[config.mk]
export PLATFORM = asap7
export DESIGN_NAME = bin2bcd_seq
export DESIGN_NICKNAME = d
export VERILOG_FILES = /design/src/rtl/bin2bcd_seq_pkg.sv /design/src/rtl/bin2bcd_seq_bcd_add3.sv /design/src/rtl/bin2bcd_seq.sv
export SDC_FILE = /design/constraint.sdc
export NUM_CORES = 1
export LEC_CHECK = 0
export BUFFER_PORTS_ARGS = -buffer_cell BUFx2_ASAP7_75t_R
export CAP_MARGIN = 10
export CORE_UTILIZATION = 30
export CORNER = WC
export CTS_CLUSTER_SIZE = 24
export DETAILED_ROUTE_END_ITERATION = 10
export SLEW_MARGIN = 20
export SYNTH_ARGS = -nofsm -noshare
export SYNTH_HDL_FRONTEND = slang
export SYNTH_HIERARCHICAL = 1
export SYNTH_MINIMUM_KEEP_SIZE = 0
export SYNTH_SLANG_ARGS = --single-unit
export TNS_END_PERCENT = 50
[constraint.sdc]
# times in ps, capacitances in fF
create_clock -name clk -period 1020 [get_ports clk]
set_clock_uncertainty 10 [all_clocks]
set_input_delay 153 -clock clk [delete_from_list [all_inputs] [get_ports clk]]
set_output_delay 153 -clock clk [all_outputs]
set_load 2 [all_outputs]
[src/rtl/bin2bcd_seq_pkg.sv]
// Shared constants and state encoding for the sequential binary-to-BCD converter.
package bin2bcd_seq_pkg;

    localparam int         NIBBLE_W       = 4;
    localparam logic [3:0] ADD3_THRESHOLD = 4'd5;

    typedef enum logic [1:0] {
        IDLE  = 2'd0,
        SHIFT = 2'd1,
        DONE  = 2'd2
    } state_t;

endpackage

[src/rtl/bin2bcd_seq_bcd_add3.sv]
// Double-dabble correction cell: adds 3 to a BCD nibble that has reached 5 or more.
module bcd_add3
    import bin2bcd_seq_pkg::*;
(
    input  logic [NIBBLE_W-1:0] nibble_in,
    output logic [NIBBLE_W-1:0] nibble_out
);

    // The sum stays 4 bits wide; a corrected nibble never carries into its neighbour.
    assign nibble_out = (nibble_in >= ADD3_THRESHOLD) ? nibble_in + 4'd3 : nibble_in;

endmodule

[src/rtl/bin2bcd_seq.sv]
// Iterative shift-and-add-3 converter from WIDTH-bit binary to DIGITS packed BCD nibbles.
// Define BCD_BLANK_EN to register a leading-zero blank mask alongside each result.
module bin2bcd_seq
    import bin2bcd_seq_pkg::*;
#(
    parameter int WIDTH  = 24,
    parameter int DIGITS = 8
) (
    input  logic                       clk,
    input  logic                       rst,
    input  logic [WIDTH-1:0]           in_data,
    input  logic                       in_valid,
    output logic                       in_ready,
    output logic [NIBBLE_W*DIGITS-1:0] bcd_out,
    output logic                       out_valid,
    output logic                       busy,
    output logic [DIGITS-1:0]          digit_blank
);

    localparam int BCD_W = NIBBLE_W * DIGITS;
    localparam int SR_W  = BCD_W + WIDTH;
    localparam int CNT_W = $clog2(WIDTH + 1);
    localparam logic [CNT_W-1:0] LAST_SHIFT = CNT_W'(WIDTH - 1);

    state_t            state;
    state_t            state_next;
    logic [SR_W-1:0]   shift_reg;
    logic [SR_W-1:0]   shifted;
    logic [BCD_W-1:0]  bcd_adj;
    logic [BCD_W-1:0]  bcd_new;
    logic [CNT_W-1:0]  bit_cnt;
    logic              accept;
    logic              last_shift;
    logic              unused_top_bit;

    // One correction cell per BCD nibble of the upper shift-register field.
    for (genvar g = 0; g < DIGITS; g++) begin : g_add3
        bcd_add3 u_add3 (
            .nibble_in  (shift_reg[WIDTH + NIBBLE_W*g +: NIBBLE_W]),
            .nibble_out (bcd_adj[NIBBLE_W*g +: NIBBLE_W])
        );
    end

    // The top BCD bit can never be set for legal WIDTH/DIGITS pairs, so it shifts out.
    assign shifted        = {bcd_adj[BCD_W-2:0], shift_reg[WIDTH-1:0], 1'b0};
    assign bcd_new        = shifted[SR_W-1 -: BCD_W];
    assign unused_top_bit = bcd_adj[BCD_W-1];
    assign accept         = in_valid && in_ready;
    assign last_shift     = (state == SHIFT) && (bit_cnt == LAST_SHIFT);

    always_ff @(posedge clk) begin
        if (rst) state <= IDLE;
        else     state <= state_next;
    end

    always_comb begin
        state_next = state;
        case (state)
            IDLE:    if (in_valid) state_next = SHIFT;
            SHIFT:   if (bit_cnt == LAST_SHIFT) state_next = DONE;
            DONE:    state_next = IDLE;
            default: state_next = IDLE;
        endcase
    end

    always_comb begin
        in_ready  = 1'b0;
        busy      = 1'b0;
        out_valid = 1'b0;
        case (state)
            IDLE:  in_ready = 1'b1;
            SHIFT: busy     = 1'b1;
            DONE: begin
                busy      = 1'b1;
                out_valid = 1'b1;
            end
            default: ;
        endcase
    end

    // NOTE: non-blocking assignments here, so shift_reg, bit_cnt and bcd_out all see pre-edge values.
    always_ff @(posedge clk) begin
        if (rst) begin
            shift_reg <= '0;
            bit_cnt   <= '0;
            bcd_out   <= '0;
        end else begin
            if (accept) begin
                shift_reg <= {{BCD_W{1'b0}}, in_data};
                bit_cnt   <= '0;
            end else if (state == SHIFT) begin
                shift_reg <= shifted;
                bit_cnt   <= bit_cnt + 1'b1;
            end
            // Loaded on the edge entering DONE so it is stable while out_valid is high.
            if (last_shift) bcd_out <= bcd_new;
        end
    end

`ifdef BCD_BLANK_EN
    logic [DIGITS-1:0] blank_next;
    logic              zero_above;

    always_comb begin
        blank_next = '0;
        zero_above = 1'b1;
        for (int k = DIGITS - 1; k >= 1; k--) begin
            zero_above    = zero_above && (bcd_new[NIBBLE_W*k +: NIBBLE_W] == '0);
            blank_next[k] = zero_above;
        end
    end

    always_ff @(posedge clk) begin
        if (rst)             digit_blank <= '0;
        else if (last_shift) digit_blank <= blank_next;
    end
`else
    assign digit_blank = '0;
`endif

endmodule

==> impl_results.html, run 1 <==
<table>
<tr><th>Metric</th><th>Value</th></tr>
<tr><th colspan="2">Floorplanning</th></tr>
<tr><td>Area of the die</td><td>~320 µm²</td></tr>
<tr><td>Ports placed on the boundary</td><td>70</td></tr>
<tr><td>Core Area</td><td>248 µm²</td></tr>
<tr><td>Initial standard-cell utilization of the core</td><td>0.306</td></tr>
<tr><td>DIE HEIGHT</td><td>approximately 18 µm</td></tr>
<tr><td>Die outline width</td><td>between 15 and 20 µm</td></tr>
<tr><td>Total number of placement rows</td><td>58</td></tr>
<tr><th colspan="2">Power</th></tr>
<tr><td>Clock network fraction of design power</td><td>0.305</td></tr>
<tr><td>Peak supply drop</td><td>about 700 µV</td></tr>
<tr><td>Flop pwr share</td><td>0.536</td></tr>
<tr><td>Power per Cell Area</td><td>approximately 2300 mW/mm²</td></tr>
<tr><td>Switching pwr</td><td>roughly 0.05 mW</td></tr>
<tr><td>Combinational cell fraction of total power</td><td>0.160</td></tr>
<tr><td>Sw frac</td><td>0.297</td></tr>
<tr><td>Total leakage power</td><td>about 930 nW</td></tr>
<tr><td>Internal power</td><td>0.120 mW</td></tr>
<tr><td>Total chip power</td><td>between 0.15 and 0.2 mW</td></tr>
<tr><th colspan="2">GRT</th></tr>
<tr><td>GR M3 Demand/Resource</td><td>0.0939</td></tr>
<tr><td>GRT Residual Overflow</td><td>0</td></tr>
<tr><td>Vias in the first global route</td><td>4,267</td></tr>
<tr><td>First-pass GRT wire length</td><td>roughly 2.1 mm</td></tr>
<tr><td>GRT Util Overall</td><td>0.0492</td></tr>
<tr><td>M4 capacity usage during global routing</td><td>0.0181</td></tr>
<tr><td>M2 layer usage reported by global route</td><td>0.115</td></tr>
<tr><td>Largest net degree at the start of global routing</td><td>40</td></tr>
<tr><td>Gr busiest metal</td><td>M2</td></tr>
<tr><th colspan="2">Logic synthesis</th></tr>
<tr><td>Synthesized instance count</td><td>a little over 600</td></tr>
<tr><td>Mean area per synthesized cell</td><td>~0.13 µm²</td></tr>
<tr><td>Post-synthesis cell area</td><td>approximately 76 µm²</td></tr>
<tr><td>Number of warnings issued by yosys</td><td>40</td></tr>
<tr><th colspan="2">Clocking</th></tr>
<tr><td>Number of buffers added to fix hold violations after cts</td><td>0</td></tr>
<tr><td>Worst-Skew Late Latency</td><td>between 100 and 150 ps</td></tr>
<tr><td>Number of cells upsized or downsized after cts</td><td>0</td></tr>
<tr><td>TritonCTS clock tree</td><td>built</td></tr>
<tr><td>Num CTS Buffers</td><td>9</td></tr>
<tr><td>Clock transition time at the flip-flop clock pins of the worst setup and hold paths</td><td>between 50 and 60 ps</td></tr>
<tr><td># H-tree levels</td><td>3</td></tr>
<tr><td>Bufs on Longest Clock Path</td><td>2</td></tr>
<tr><td>Clock tree sinks</td><td>95</td></tr>
<tr><td>Clock Tree Root</td><td>BUFx4_ASAP7_75t_R</td></tr>
<tr><td>Number of setup buffers added after CTS</td><td>0</td></tr>
<tr><th colspan="2">Critical path</th></tr>
<tr><td>Crit. End Element</td><td>primary output</td></tr>
<tr><td>Critical Path AT</td><td>approximately 600 ps</td></tr>
<tr><td>Required time at the endpoint of the critical path</td><td>between 800 and 900 ps</td></tr>
<tr><td>CP max FO</td><td>39</td></tr>
<tr><td>WS Path Type</td><td>reg2out</td></tr>
<tr><td>Launching element type of the critical path</td><td>flop</td></tr>
<tr><th colspan="2">Detailed routing</th></tr>
<tr><td>Drt initial violations</td><td>86</td></tr>
<tr><td>Number of vias after detailed routing</td><td>approximately 4,700</td></tr>
<tr><td>DRC Markers</td><td>0</td></tr>
<tr><td>Count of antenna-violating nets left after detailed routing</td><td>0</td></tr>
<tr><td>Average wire length per cell after detail routing</td><td>approximately 1.9 µm</td></tr>
<tr><td>Average vias per placed instance</td><td>6.70</td></tr>
<tr><td>Number of optimization iterations in the first detailed-route pass</td><td>4</td></tr>
<tr><td>Total wire length after detailed routing</td><td>about 1.3 mm</td></tr>
<tr><th colspan="2">Layout</th></tr>
<tr><td>Area growth, synth to finish</td><td>0.827%</td></tr>
<tr><td>Net total in the final layout</td><td>between 600 and 700</td></tr>
<tr><td>Layout Cells excl Fill</td><td>approximately 700</td></tr>
<tr><td>Layout cell share with drive strength beyond 1</td><td>0.400</td></tr>
<tr><td>Max FFs per register</td><td>between 50 and 60</td></tr>
<tr><td>Antenna diode count</td><td>0</td></tr>
<tr><th colspan="2">STA</th></tr>
<tr><td>Fraction of the cycle the final worst path needs</td><td>0.740</td></tr>
<tr><td>Slew at the pin with the worst max-slew slack</td><td>232 ps</td></tr>
<tr><td>Final slew viol count</td><td>0</td></tr>
<tr><td>Number of endpoints with negative hold slack in the final report</td><td>0</td></tr>
<tr><td>Unrepaired setup endpoints after global routing</td><td>no</td></tr>
<tr><td>Final setup viols</td><td>0</td></tr>
<tr><td>Worst relative slew slack</td><td>0.274</td></tr>
<tr><td>Max Clock Freq</td><td>1.32 GHz</td></tr>
<tr><td>Total Negative Setup Slacks</td><td>0 ps</td></tr>
<tr><td>Time the final worst path needs with I/O delays and setup</td><td>between 700 and 800 ps</td></tr>
<tr><th colspan="2">Placed design</th></tr>
<tr><td>Count of input and output buffers</td><td>between 60 and 70</td></tr>
<tr><td>Final GP Congestion</td><td>0.509</td></tr>
<tr><td>Sum of net half-perimeters after detailed placement</td><td>roughly 850 µm</td></tr>
<tr><td>Inst Count DP</td><td>between 600 and 700</td></tr>
<tr><th colspan="2">Outcome</th></tr>
<tr><td>Outcome</td><td>finished clean</td></tr>
<tr><th colspan="2">Hold path</th></tr>
<tr><td>Worst min-delay path class</td><td>in2reg</td></tr>
<tr><th colspan="2">Run</th></tr>
<tr><td>Max-cap viol count</td><td>0</td></tr>
</table>
[metrics by stage]
step / worst slack [ps] / util / area (µm²) / hold WS [ps]
after floorplan: 577 / - / 76.1 / 82.3
final: 265 / 0.308 / 76.4 / 76.0
after global placement: 388 / 0.297 / 73.5 / 86.8
after global routing: 251 / 0.308 / 76.4 / 67.6
after detailed placement: 389 / 0.297 / 73.5 / 87.9
after CTS: 272 / 0.307 / 76.1 / 70.8
[path summary, 6_finish.rpt]
| kind | cells past startpoint | slack, ps | startpoint | to |
|---|---|---|---|---|
| worst min register to register | 2 | 87 | shift_reg[0] | shift_reg[0] |
| worst min-delay path | 3 | 76 | in_data[0] | shift_reg[0] |
| worst max register to register | 5 | 368 | state[0] | bit_cnt[0] |
| worst max-delay path | 4 | 265 | state[0] | busy |
[critical path, cell delays in order, from the launching register on]
cell	delay, ps
DFFHQNx2_ASAP7_75t_R	183
INVx1_ASAP7_75t_R	60
AND2x2_ASAP7_75t_R	126
OR2x2_ASAP7_75t_R	67
BUFx2_ASAP7_75t_R	34
[cell type report]
class                           count  area [µm²]
Multi-Input combinational cell    313        33.5
Clock inverter                      7        1.65
Sequential cell                    95        27.7
Inverter                           86        3.89
Fill cell                        1138         171
Timing Repair Buffer               67        5.02
Tap cell                          116        3.38
Tie cell                            8       0.350
Clock buffer                        9       0.919
[power by group through the flow]
stage / registers (mW) / clock network (mW) / logic, mW
3_5_place_dp: 0.0962 / 0 / 0.0271
2_1_floorplan: 0.0954 / 0 / 0.0270
6_report: 0.0924 / 0.0525 / 0.0275
3_3_place_gp: 0.0962 / 0 / 0.0271
5_1_grt: 0.0927 / 0.0559 / 0.0291
4_1_cts: 0.0924 / 0.0532 / 0.0272
[per-layer routing]
metal  vias to the layer above  wire length [µm]
M1                        1938                 -
M2                        2554               569
M3                         152               614
M4                          50                83
M5                           0                35
M6                           0                 0
M7                           -                 0
[cells in the final DEF, fill, tap and decap left out]
cell,count
AND2x2_ASAP7_75t_R,5
AND3x1_ASAP7_75t_R,5
AO21x1_ASAP7_75t_R,40
AO21x2_ASAP7_75t_R,8
AOI21x1_ASAP7_75t_R,10
BUFx2_ASAP7_75t_R,64
BUFx3_ASAP7_75t_R,1
BUFx4_ASAP7_75t_R,9
BUFx4f_ASAP7_75t_R,1
BUFx6f_ASAP7_75t_R,1
CKINVDCx6p67_ASAP7_75t_R,2
CKINVDCx8_ASAP7_75t_R,2
DFFHQNx1_ASAP7_75t_R,94
DFFHQNx2_ASAP7_75t_R,1
INVx1_ASAP7_75t_R,77
INVx2_ASAP7_75t_R,9
INVx5_ASAP7_75t_R,3
NAND2x1_ASAP7_75t_R,25
NAND2x2_ASAP7_75t_R,1
NOR2x1_ASAP7_75t_R,46
NOR2x2_ASAP7_75t_R,2
OA211x2_ASAP7_75t_R,80
OA21x2_ASAP7_75t_R,9
OA222x2_ASAP7_75t_R,23
OAI21x1_ASAP7_75t_R,11
OR2x2_ASAP7_75t_R,2
OR3x1_ASAP7_75t_R,35
OR4x2_ASAP7_75t_R,1
OR5x2_ASAP7_75t_R,1
TIELOx1_ASAP7_75t_R,8
XNOR2x2_ASAP7_75t_R,1
XOR2x2_ASAP7_75t_R,8
No activity file was read; power rests on OpenSTA's default activity.
==> run 2: changes to the inputs <==
Clock period 1020 ps to 665 ps, I/O delays scaled along.
==> run 2 against run 1 <==
Global-route usage grew 0.13 points; critical endpoint unchanged; wire length grew 1.2%; clock-buffer cell count grew 5; non-clock buffer count grew 2; die area is the same; utilization is essentially flat; sequential share of layout area is essentially flat; combinational power grew 55%; clock power grew 82%; setup slack lost 170 ps; highest routed layer unchanged.
==> impl_results.html, run 2 (synthesis results as in run 1) <==
<table>
<tr><th>Metric</th><th>Value</th></tr>
<tr><th colspan="2">Detailed routing</th></tr>
<tr><td>Count of antenna-violating nets left after detailed routing</td><td>0 (unchanged)</td></tr>
<tr><td>Wire length on M4</td><td>86 µm (was 83 µm)</td></tr>
<tr><td>Number of vias after detailed routing</td><td>4,777 (was 4,694)</td></tr>
<tr><td>Average wire length per cell after detail routing</td><td>1.87 µm (was 1.86 µm)</td></tr>
<tr><td>DRC Markers</td><td>0 (unchanged)</td></tr>
<tr><td>Number of optimization iterations in the first detailed-route pass</td><td>4 (unchanged)</td></tr>
<tr><td>Drt initial violations</td><td>94 (was 86)</td></tr>
<tr><td>Average vias per placed instance</td><td>6.80 (was 6.70)</td></tr>
<tr><td>Total wire length after detailed routing</td><td>1.32 mm (was 1.30 mm)</td></tr>
<tr><td>Routed wire length on M3</td><td>621 µm (was 614 µm)</td></tr>
<tr><td>Post-route M2 wirelength</td><td>569 µm (unchanged)</td></tr>
<tr><th colspan="2">Clocking</th></tr>
<tr><td>Clock transition time at the flip-flop clock pins of the worst setup and hold paths</td><td>43 ps (was 50 ps)</td></tr>
<tr><td>Number of setup buffers added after CTS</td><td>0 (unchanged)</td></tr>
<tr><td>TritonCTS clock tree</td><td>built (unchanged)</td></tr>
<tr><td>Bufs on Longest Clock Path</td><td>2 (unchanged)</td></tr>
<tr><td>Number of cells upsized or downsized after cts</td><td>0 (unchanged)</td></tr>
<tr><td>Clock Tree Root</td><td>BUFx4_ASAP7_75t_R (unchanged)</td></tr>
<tr><td># H-tree levels</td><td>3 (unchanged)</td></tr>
<tr><td>Num CTS Buffers</td><td>9 (unchanged)</td></tr>
<tr><td>Worst-Skew Late Latency</td><td>97 ps (was 101 ps)</td></tr>
<tr><td>Clock tree sinks</td><td>95 (unchanged)</td></tr>
<tr><td>Number of buffers added to fix hold violations after cts</td><td>0 (unchanged)</td></tr>
<tr><th colspan="2">Layout</th></tr>
<tr><td>Max FFs per register</td><td>56 (unchanged)</td></tr>
<tr><td>Antenna diode count</td><td>0 (unchanged)</td></tr>
<tr><td>Layout cell share with drive strength beyond 1</td><td>0.402 (was 0.400)</td></tr>
<tr><td>Area growth, synth to finish</td><td>0.731% (was 0.827%)</td></tr>
<tr><td>Most frequent cells in the layout</td><td>94 x DFFHQNx1_ASAP7_75t_R, 80 x OA211x2_ASAP7_75t_R, 77 x INVx1_ASAP7_75t_R (unchanged)</td></tr>
<tr><td>Net total in the final layout</td><td>609 (was 607)</td></tr>
<tr><td>Leading cell type in the layout, fill and taps excluded</td><td>DFFHQNx1_ASAP7_75t_R (unchanged)</td></tr>
<tr><td>Utilization after layout</td><td>0.308 (about the same)</td></tr>
<tr><th colspan="2">Critical path</th></tr>
<tr><td>CP max FO</td><td>27 (was 39)</td></tr>
<tr><td>Capture instance of the worst register-to-register path</td><td>bit_cnt[0] (unchanged)</td></tr>
<tr><td>Critical Path AT</td><td>465 ps (was 592 ps)</td></tr>
<tr><td>Most frequent cell on the critical path</td><td>BUFx2_ASAP7_75t_R</td></tr>
<tr><td>WS Path Type</td><td>reg2out (unchanged)</td></tr>
<tr><td>Slowest cell on crit path</td><td>DFFHQNx2_ASAP7_75t_R (unchanged)</td></tr>
<tr><td>RR Startpoint</td><td>state[0] (unchanged)</td></tr>
<tr><td>Worst-case register-to-register setup slack</td><td>147 ps (was 368 ps)</td></tr>
<tr><td>Cell chain of the critical path</td><td>BUFx2 &gt; AND2x2 &gt; OR2x2 &gt; BUFx2 (was INVx1 &gt; AND2x2 &gt; OR2x2 &gt; BUFx2)</td></tr>
<tr><td>Number of cell instances on the worst register-to-register path</td><td>5 (unchanged)</td></tr>
<tr><td>Crit. End Element</td><td>primary output (unchanged)</td></tr>
<tr><td>Worst setup startpoint</td><td>state[0] (unchanged)</td></tr>
<tr><td>Required time at the endpoint of the critical path</td><td>555 ps (was 857 ps)</td></tr>
<tr><td>Worst stage delay on the critical path</td><td>135 ps (was 183 ps)</td></tr>
<tr><td>Launching element type of the critical path</td><td>flop (unchanged)</td></tr>
<tr><th colspan="2">Power</th></tr>
<tr><td>Total leakage power</td><td>948 nW (was 932 nW)</td></tr>
<tr><td>Power per Cell Area</td><td>3660 mW/mm² (was 2260 mW/mm²)</td></tr>
<tr><td>Total chip power</td><td>0.279 mW (was 0.172 mW)</td></tr>
<tr><td>Peak supply drop</td><td>1040 µV (was 700 µV)</td></tr>
<tr><th colspan="2">STA</th></tr>
<tr><td>Time the final worst path needs with I/O delays and setup</td><td>approximately 570 ps</td></tr>
<tr><td>Number of endpoints with negative hold slack in the final report</td><td>0 (unchanged)</td></tr>
<tr><td>Worst relative slew slack</td><td>0.347 (was 0.274)</td></tr>
<tr><td>Setup slack of the critical path after layout</td><td>90.6 ps (was 265 ps)</td></tr>
<tr><td>Slew at the pin with the worst max-slew slack</td><td>209 ps (was 232 ps)</td></tr>
<tr><td>Unrepaired setup endpoints after global routing</td><td>no (unchanged)</td></tr>
<tr><td>Total Negative Setup Slacks</td><td>0 ps (unchanged)</td></tr>
<tr><td>Final setup viols</td><td>0 (unchanged)</td></tr>
<tr><td>Fraction of the cycle the final worst path needs</td><td>0.864</td></tr>
<tr><td>Max Clock Freq</td><td>approximately 1.7 GHz</td></tr>
<tr><td>Final slew viol count</td><td>0 (unchanged)</td></tr>
<tr><th colspan="2">Floorplanning</th></tr>
<tr><td>Total number of placement rows</td><td>58 (unchanged)</td></tr>
<tr><td>Core Area</td><td>248 µm² (unchanged)</td></tr>
<tr><td>Ports placed on the boundary</td><td>70 (unchanged)</td></tr>
<tr><td>Die outline width</td><td>17.9 µm (unchanged)</td></tr>
<tr><td>Initial standard-cell utilization of the core</td><td>0.306 (unchanged)</td></tr>
<tr><td>DIE HEIGHT</td><td>17.9 µm (unchanged)</td></tr>
<tr><td>Area of the die</td><td>320 µm² (unchanged)</td></tr>
<tr><th colspan="2">Run</th></tr>
<tr><td>Max-cap viol count</td><td>0 (unchanged)</td></tr>
<tr><th colspan="2">Outcome</th></tr>
<tr><td>Outcome</td><td>finished clean (unchanged)</td></tr>
<tr><th colspan="2">Hold path</th></tr>
<tr><td>Worst min-delay path class</td><td>in2reg (unchanged)</td></tr>
<tr><td>Hold-critical path depth</td><td>3 (unchanged)</td></tr>
<tr><td>Hold path start</td><td>in_data[0] (unchanged)</td></tr>
<tr><td>Hold Path End</td><td>shift_reg[0] (unchanged)</td></tr>
<tr><th colspan="2">Placed design</th></tr>
<tr><td>Final GP Congestion</td><td>0.511 (was 0.509)</td></tr>
<tr><td>Post-placement setup slack</td><td>154 ps (was 389 ps)</td></tr>
<tr><td>Count of input and output buffers</td><td>61 (unchanged)</td></tr>
<tr><td>Sum of net half-perimeters after detailed placement</td><td>874 µm (was 850 µm)</td></tr>
<tr><th colspan="2">GRT</th></tr>
<tr><td>Vias in the first global route</td><td>4,272 (was 4,267)</td></tr>
<tr><td>GRT Util Overall</td><td>0.0505 (was 0.0492)</td></tr>
<tr><td>First-pass GRT wire length</td><td>2.12 mm (was 2.08 mm)</td></tr>
<tr><td>GRT Residual Overflow</td><td>0 (unchanged)</td></tr>
<tr><td>Largest net degree at the start of global routing</td><td>53 (was 40)</td></tr>
</table>
[run 2: changes by cell type in the layout (fill, tap and decap cells not counted)]
cell and delta:
BUFx2_ASAP7_75t_R +4, BUFx24_ASAP7_75t_R +2, CKINVDCx6p67_ASAP7_75t_R -2, CKINVDCx8_ASAP7_75t_R -2
INVx5_ASAP7_75t_R -2, BUFx10_ASAP7_75t_R +1, BUFx4f_ASAP7_75t_R -1, BUFx6f_ASAP7_75t_R +1
INVx3_ASAP7_75t_R +1
[run 2: per-layer routing]
metal / part of all wire / GRT usage / vias to the layer above
M1: - / - / 1942
M5: 0.030 / 0.0182 / 0
M7: 0 / 0 / -
M6: 0 / 0 / 0
M4: 0.065 / 0.0146 / 47
M3: 0.47 / 0.0962 / 175
M2: 0.43 / 0.118 / 2613
[run 2: cell type report]
| class | count | area (µm²) |
|---|---|---|
| Inverter | 86 | 3.89 |
| Multi-Input combinational cell | 313 | 33.5 |
| Sequential cell | 95 | 27.7 |
| Tie cell | 8 | 0.350 |
| Timing Repair Buffer | 69 | 5.19 |
| Fill cell | 1150 | 171 |
| Clock inverter | 2 | 0.175 |
| Clock buffer | 14 | 2.14 |
| Tap cell | 116 | 3.38 |
[run 2: worst max-delay path, delay by kind of cell, from the launching register on]
| kind | cells | cell delay (ps) |
|---|---|---|
| buffers and inverters | 2 | 129 |
| AND/OR/NAND/NOR | 2 | 97 |
| flip-flops | 1 | 135 |
[run 2: power breakdown]
group	internal, mW	switching, mW
combinational	0.0192	0.0227
sequential	0.139	0.00211
clock	0.0511	0.0446
total	0.209	0.0694
[run 2: worst max path at each step]
stage / end / slack, ps / cells past startpoint
floorplan: bcd_out[0] / 275 / 6
global placement: bit_cnt[0] / 158 / 5
detailed placement: bcd_out[22] / 154 / 4
CTS: busy / 87 / 4
global route: busy / 68 / 4
finish: busy / 91 / 4
[run 2: through the flow]
stage	std cells	hold WS, ps	area, µm²
floorplan	612	82.3	76.1
global placement	685	87.2	73.7
detailed placement	685	86.7	73.7
CTS	701	25.0	76.0
global route	703	22.5	76.3
finish	703	27.7	76.3
==> run 3: changes to the inputs <==
Settings changed: CORE_UTILIZATION 30 to 55, PLACE_DENSITY set to 0.77.
Clock period 665 ps to 700 ps, I/O delays scaled along.
==> run 3 against run 2 <==
Highest routed layer unchanged; setup slack improved by 50 ps; global-route usage is 2.8 points higher; total power down 12%; sequential cell count is the same; clock-buffer cell count increased by 2; cell area fell by 2.0%; largest power group unchanged; sequential power decreased by 5%; die area is 41% lower; wire length fell by 7.3%; combinational power fell by 4%.
==> impl_results.html, run 3 (synthesis results as in run 1) <==
<table>
<tr><th>Metric</th><th>Value</th></tr>
<tr><th colspan="2">Outcome</th></tr>
<tr><td>Outcome</td><td>finished clean (unchanged)</td></tr>
<tr><th colspan="2">Critical path</th></tr>
<tr><td>Bufs and invs on worst path</td><td>2 (unchanged)</td></tr>
<tr><td>CP max FO</td><td>35 (was 27)</td></tr>
<tr><td>Launching element type of the critical path</td><td>flop (unchanged)</td></tr>
<tr><td>Crit-path leading delay family</td><td>buffers and inverters (was flip-flops)</td></tr>
<tr><td>Critical Path AT</td><td>444 ps (was 465 ps)</td></tr>
<tr><td>Worst-case register-to-register setup slack</td><td>180 ps (was 147 ps)</td></tr>
<tr><td>Slowest cell on crit path</td><td>DFFHQNx1_ASAP7_75t_R (was DFFHQNx2_ASAP7_75t_R)</td></tr>
<tr><td>WS Path Type</td><td>reg2out (unchanged)</td></tr>
<tr><td>Required time at the endpoint of the critical path</td><td>585 ps (was 555 ps)</td></tr>
<tr><td>Crit. End Element</td><td>primary output (unchanged)</td></tr>
<tr><td>Cell chain of the critical path</td><td>INVx2 &gt; AND2x2 &gt; OR2x2 &gt; BUFx2 (was BUFx2 &gt; AND2x2 &gt; OR2x2 &gt; BUFx2)</td></tr>
<tr><td>Worst stage delay on the critical path</td><td>113 ps (was 135 ps)</td></tr>
<tr><th colspan="2">Detailed routing</th></tr>
<tr><td>Average vias per placed instance</td><td>7.24 (was 6.80)</td></tr>
<tr><td>Number of optimization iterations in the first detailed-route pass</td><td>4 (unchanged)</td></tr>
<tr><td>Total wire length after detailed routing</td><td>1.22 mm (was 1.32 mm)</td></tr>
<tr><td>Drt initial violations</td><td>135 (was 94)</td></tr>
<tr><td>Count of antenna-violating nets left after detailed routing</td><td>0 (unchanged)</td></tr>
<tr><td>DRC Markers</td><td>0 (unchanged)</td></tr>
<tr><td>Number of vias after detailed routing</td><td>4,864 (was 4,777)</td></tr>
<tr><td>Average wire length per cell after detail routing</td><td>1.82 µm (was 1.87 µm)</td></tr>
<tr><th colspan="2">Layout</th></tr>
<tr><td>Layout cell share with drive strength beyond 1</td><td>0.401 (was 0.402)</td></tr>
<tr><td>Utilization after layout</td><td>0.553 (was 0.308)</td></tr>
<tr><td>Layout Cells excl Fill</td><td>672 (was 703)</td></tr>
<tr><td>Antenna diode count</td><td>0 (unchanged)</td></tr>
<tr><td>Leading cell type in the layout, fill and taps excluded</td><td>DFFHQNx1_ASAP7_75t_R (unchanged)</td></tr>
<tr><td>Max FFs per register</td><td>56 (unchanged)</td></tr>
<tr><td>Most frequent cells in the layout</td><td>94 x DFFHQNx1_ASAP7_75t_R, 80 x OA211x2_ASAP7_75t_R, 77 x INVx1_ASAP7_75t_R (unchanged)</td></tr>
<tr><td>Finished layout cell area</td><td>74.8 µm² (was 76.3 µm²)</td></tr>
<tr><td>Area growth, synth to finish</td><td>-1.25% (was 0.731%)</td></tr>
<tr><td>Fill count</td><td>683 (was 1,150)</td></tr>
<tr><td>Net total in the final layout</td><td>608 (was 609)</td></tr>
<tr><th colspan="2">Power</th></tr>
<tr><td>Switching pwr</td><td>0.0617 mW (was 0.0694 mW)</td></tr>
<tr><td>Internal power</td><td>0.183 mW (was 0.209 mW)</td></tr>
<tr><td>Clock network fraction of design power</td><td>0.289 (was 0.343)</td></tr>
<tr><td>Flop pwr share</td><td>0.545 (was 0.505)</td></tr>
<tr><td>Combinational cell fraction of total power</td><td>0.166 (was 0.152)</td></tr>
<tr><td>Peak supply drop</td><td>1350 µV (was 1040 µV)</td></tr>
<tr><td>Power per Cell Area</td><td>3290 mW/mm² (was 3660 mW/mm²)</td></tr>
<tr><td>Sw frac</td><td>0.251 (was 0.249)</td></tr>
<tr><td>Total leakage power</td><td>935 nW (was 948 nW)</td></tr>
<tr><td>Total chip power</td><td>0.246 mW (was 0.279 mW)</td></tr>
<tr><th colspan="2">STA</th></tr>
<tr><td>Min Hold Slack</td><td>37.8 ps (was 27.7 ps)</td></tr>
<tr><td>Total Negative Setup Slacks</td><td>0 ps (unchanged)</td></tr>
<tr><td>Fraction of the cycle the final worst path needs</td><td>0.798</td></tr>
<tr><td>Number of endpoints with negative hold slack in the final report</td><td>0 (unchanged)</td></tr>
<tr><td>Unrepaired setup endpoints after global routing</td><td>no (unchanged)</td></tr>
<tr><td>Setup slack of the critical path after layout</td><td>141 ps (was 90.6 ps)</td></tr>
<tr><td>Max Clock Freq</td><td>between 1.5 and 2 GHz</td></tr>
<tr><td>Final setup viols</td><td>0 (unchanged)</td></tr>
<tr><td>Final slew viol count</td><td>0 (unchanged)</td></tr>
<tr><td>Time the final worst path needs with I/O delays and setup</td><td>approximately 560 ps</td></tr>
<tr><td>Worst relative slew slack</td><td>0.311 (was 0.347)</td></tr>
<tr><td>Slew at the pin with the worst max-slew slack</td><td>221 ps (was 209 ps)</td></tr>
<tr><th colspan="2">Clocking</th></tr>
<tr><td>Bufs on Longest Clock Path</td><td>2 (unchanged)</td></tr>
<tr><td>Num CTS Buffers</td><td>9 (unchanged)</td></tr>
<tr><td>Number of buffers added to fix hold violations after cts</td><td>0 (unchanged)</td></tr>
<tr><td>Clock Tree Root</td><td>BUFx4_ASAP7_75t_R (unchanged)</td></tr>
<tr><td>Clock transition time at the flip-flop clock pins of the worst setup and hold paths</td><td>39 ps (was 43 ps)</td></tr>
<tr><td>Number of setup buffers added after CTS</td><td>0 (unchanged)</td></tr>
<tr><td>Worst-Skew Late Latency</td><td>95 ps (was 97 ps)</td></tr>
<tr><td>Number of cells upsized or downsized after cts</td><td>0 (unchanged)</td></tr>
<tr><td>Clock tree sinks</td><td>95 (unchanged)</td></tr>
<tr><td>TritonCTS clock tree</td><td>built (unchanged)</td></tr>
<tr><td># H-tree levels</td><td>3 (unchanged)</td></tr>
<tr><th colspan="2">Placed design</th></tr>
<tr><td>Post-detailed-placement cell area</td><td>72.6 µm² (was 73.7 µm²)</td></tr>
<tr><td>Count of input and output buffers</td><td>61 (unchanged)</td></tr>
<tr><td>Inst Count DP</td><td>652 (was 685)</td></tr>
<tr><td>Final GP Congestion</td><td>0.545 (was 0.511)</td></tr>
<tr><td>Sum of net half-perimeters after detailed placement</td><td>789 µm (was 874 µm)</td></tr>
<tr><td>Post-placement setup slack</td><td>195 ps (was 154 ps)</td></tr>
<tr><th colspan="2">Floorplanning</th></tr>
<tr><td>Die outline width</td><td>13.7 µm (was 17.9 µm)</td></tr>
<tr><td>Core Area</td><td>135 µm² (was 248 µm²)</td></tr>
<tr><td>Area of the die</td><td>189 µm² (was 320 µm²)</td></tr>
<tr><td>DIE HEIGHT</td><td>13.7 µm (was 17.9 µm)</td></tr>
<tr><td>Ports placed on the boundary</td><td>70 (unchanged)</td></tr>
<tr><td>Initial standard-cell utilization of the core</td><td>0.560 (was 0.306)</td></tr>
<tr><td>Total number of placement rows</td><td>43 (was 58)</td></tr>
<tr><th colspan="2">GRT</th></tr>
<tr><td>First-pass GRT wire length</td><td>2.01 mm (was 2.12 mm)</td></tr>
<tr><td>GRT Residual Overflow</td><td>0 (unchanged)</td></tr>
<tr><td>Vias in the first global route</td><td>4,458 (was 4,272)</td></tr>
<tr><td>GRT Util Overall</td><td>0.0788 (was 0.0505)</td></tr>
<tr><td>Largest net degree at the start of global routing</td><td>47 (was 53)</td></tr>
<tr><th colspan="2">Run</th></tr>
<tr><td>Max-cap viol count</td><td>0 (unchanged)</td></tr>
<tr><th colspan="2">Hold path</th></tr>
<tr><td>Worst min-delay path class</td><td>in2reg (unchanged)</td></tr>
</table>
[run 3: cell count changes in the layout (fill, tap and decap cells not counted), sizes merged]
cell	delta
BUF	+1
INV	-2
[run 3: routing by layer]
layer  wire (µm)  global-route usage  vias to the layer above
M1             -                   -                     1940
M2           504               0.180                     2632
M3           595               0.155                      241
M4            85              0.0212                       51
M5            36              0.0282                        0
M6             0                   0                        0
M7             0                   0                        -
[run 3: worst min-delay path: stages]
cell	delay [ps]
BUFx2_ASAP7_75t_R	25
NAND2x1_ASAP7_75t_R	19
AOI21x1_ASAP7_75t_R	16
[run 3: layout make-up]
| type | instances | area [µm²] | area share |
|---|---|---|---|
| Timing Repair Buffer | 68 | 5.19 | 0.0694 |
| Sequential cell | 95 | 27.7 | 0.370 |
| Tie cell | 8 | 0.350 | 0.00468 |
| Multi-Input combinational cell | 313 | 33.5 | 0.447 |
| Tap cell | 86 | 2.51 | 0.0335 |
| Inverter | 86 | 3.89 | 0.0520 |
| Clock buffer | 16 | 1.69 | 0.0226 |
[run 3: path summary, 6_finish.rpt]
| path | end | cells past startpoint | from |
|---|---|---|---|
| max reg2reg | bcd_out[27] | 4 | bit_cnt[2] |
| min | shift_reg[0] | 3 | in_data[0] |
| min reg2reg | shift_reg[0] | 2 | shift_reg[0] |
| max | busy | 4 | state[1] |
[run 3: power groups by stage]
| stage | logic, mW | clock network (mW) | registers [mW] |
|---|---|---|---|
| after floorplan | 0.0389 | 0 | 0.139 |
| after global placement | 0.0393 | 0 | 0.139 |
| after detailed placement | 0.0398 | 0 | 0.139 |
| after CTS | 0.0400 | 0.0718 | 0.134 |
| after global routing | 0.0431 | 0.0761 | 0.134 |
| final | 0.0409 | 0.0711 | 0.134 |
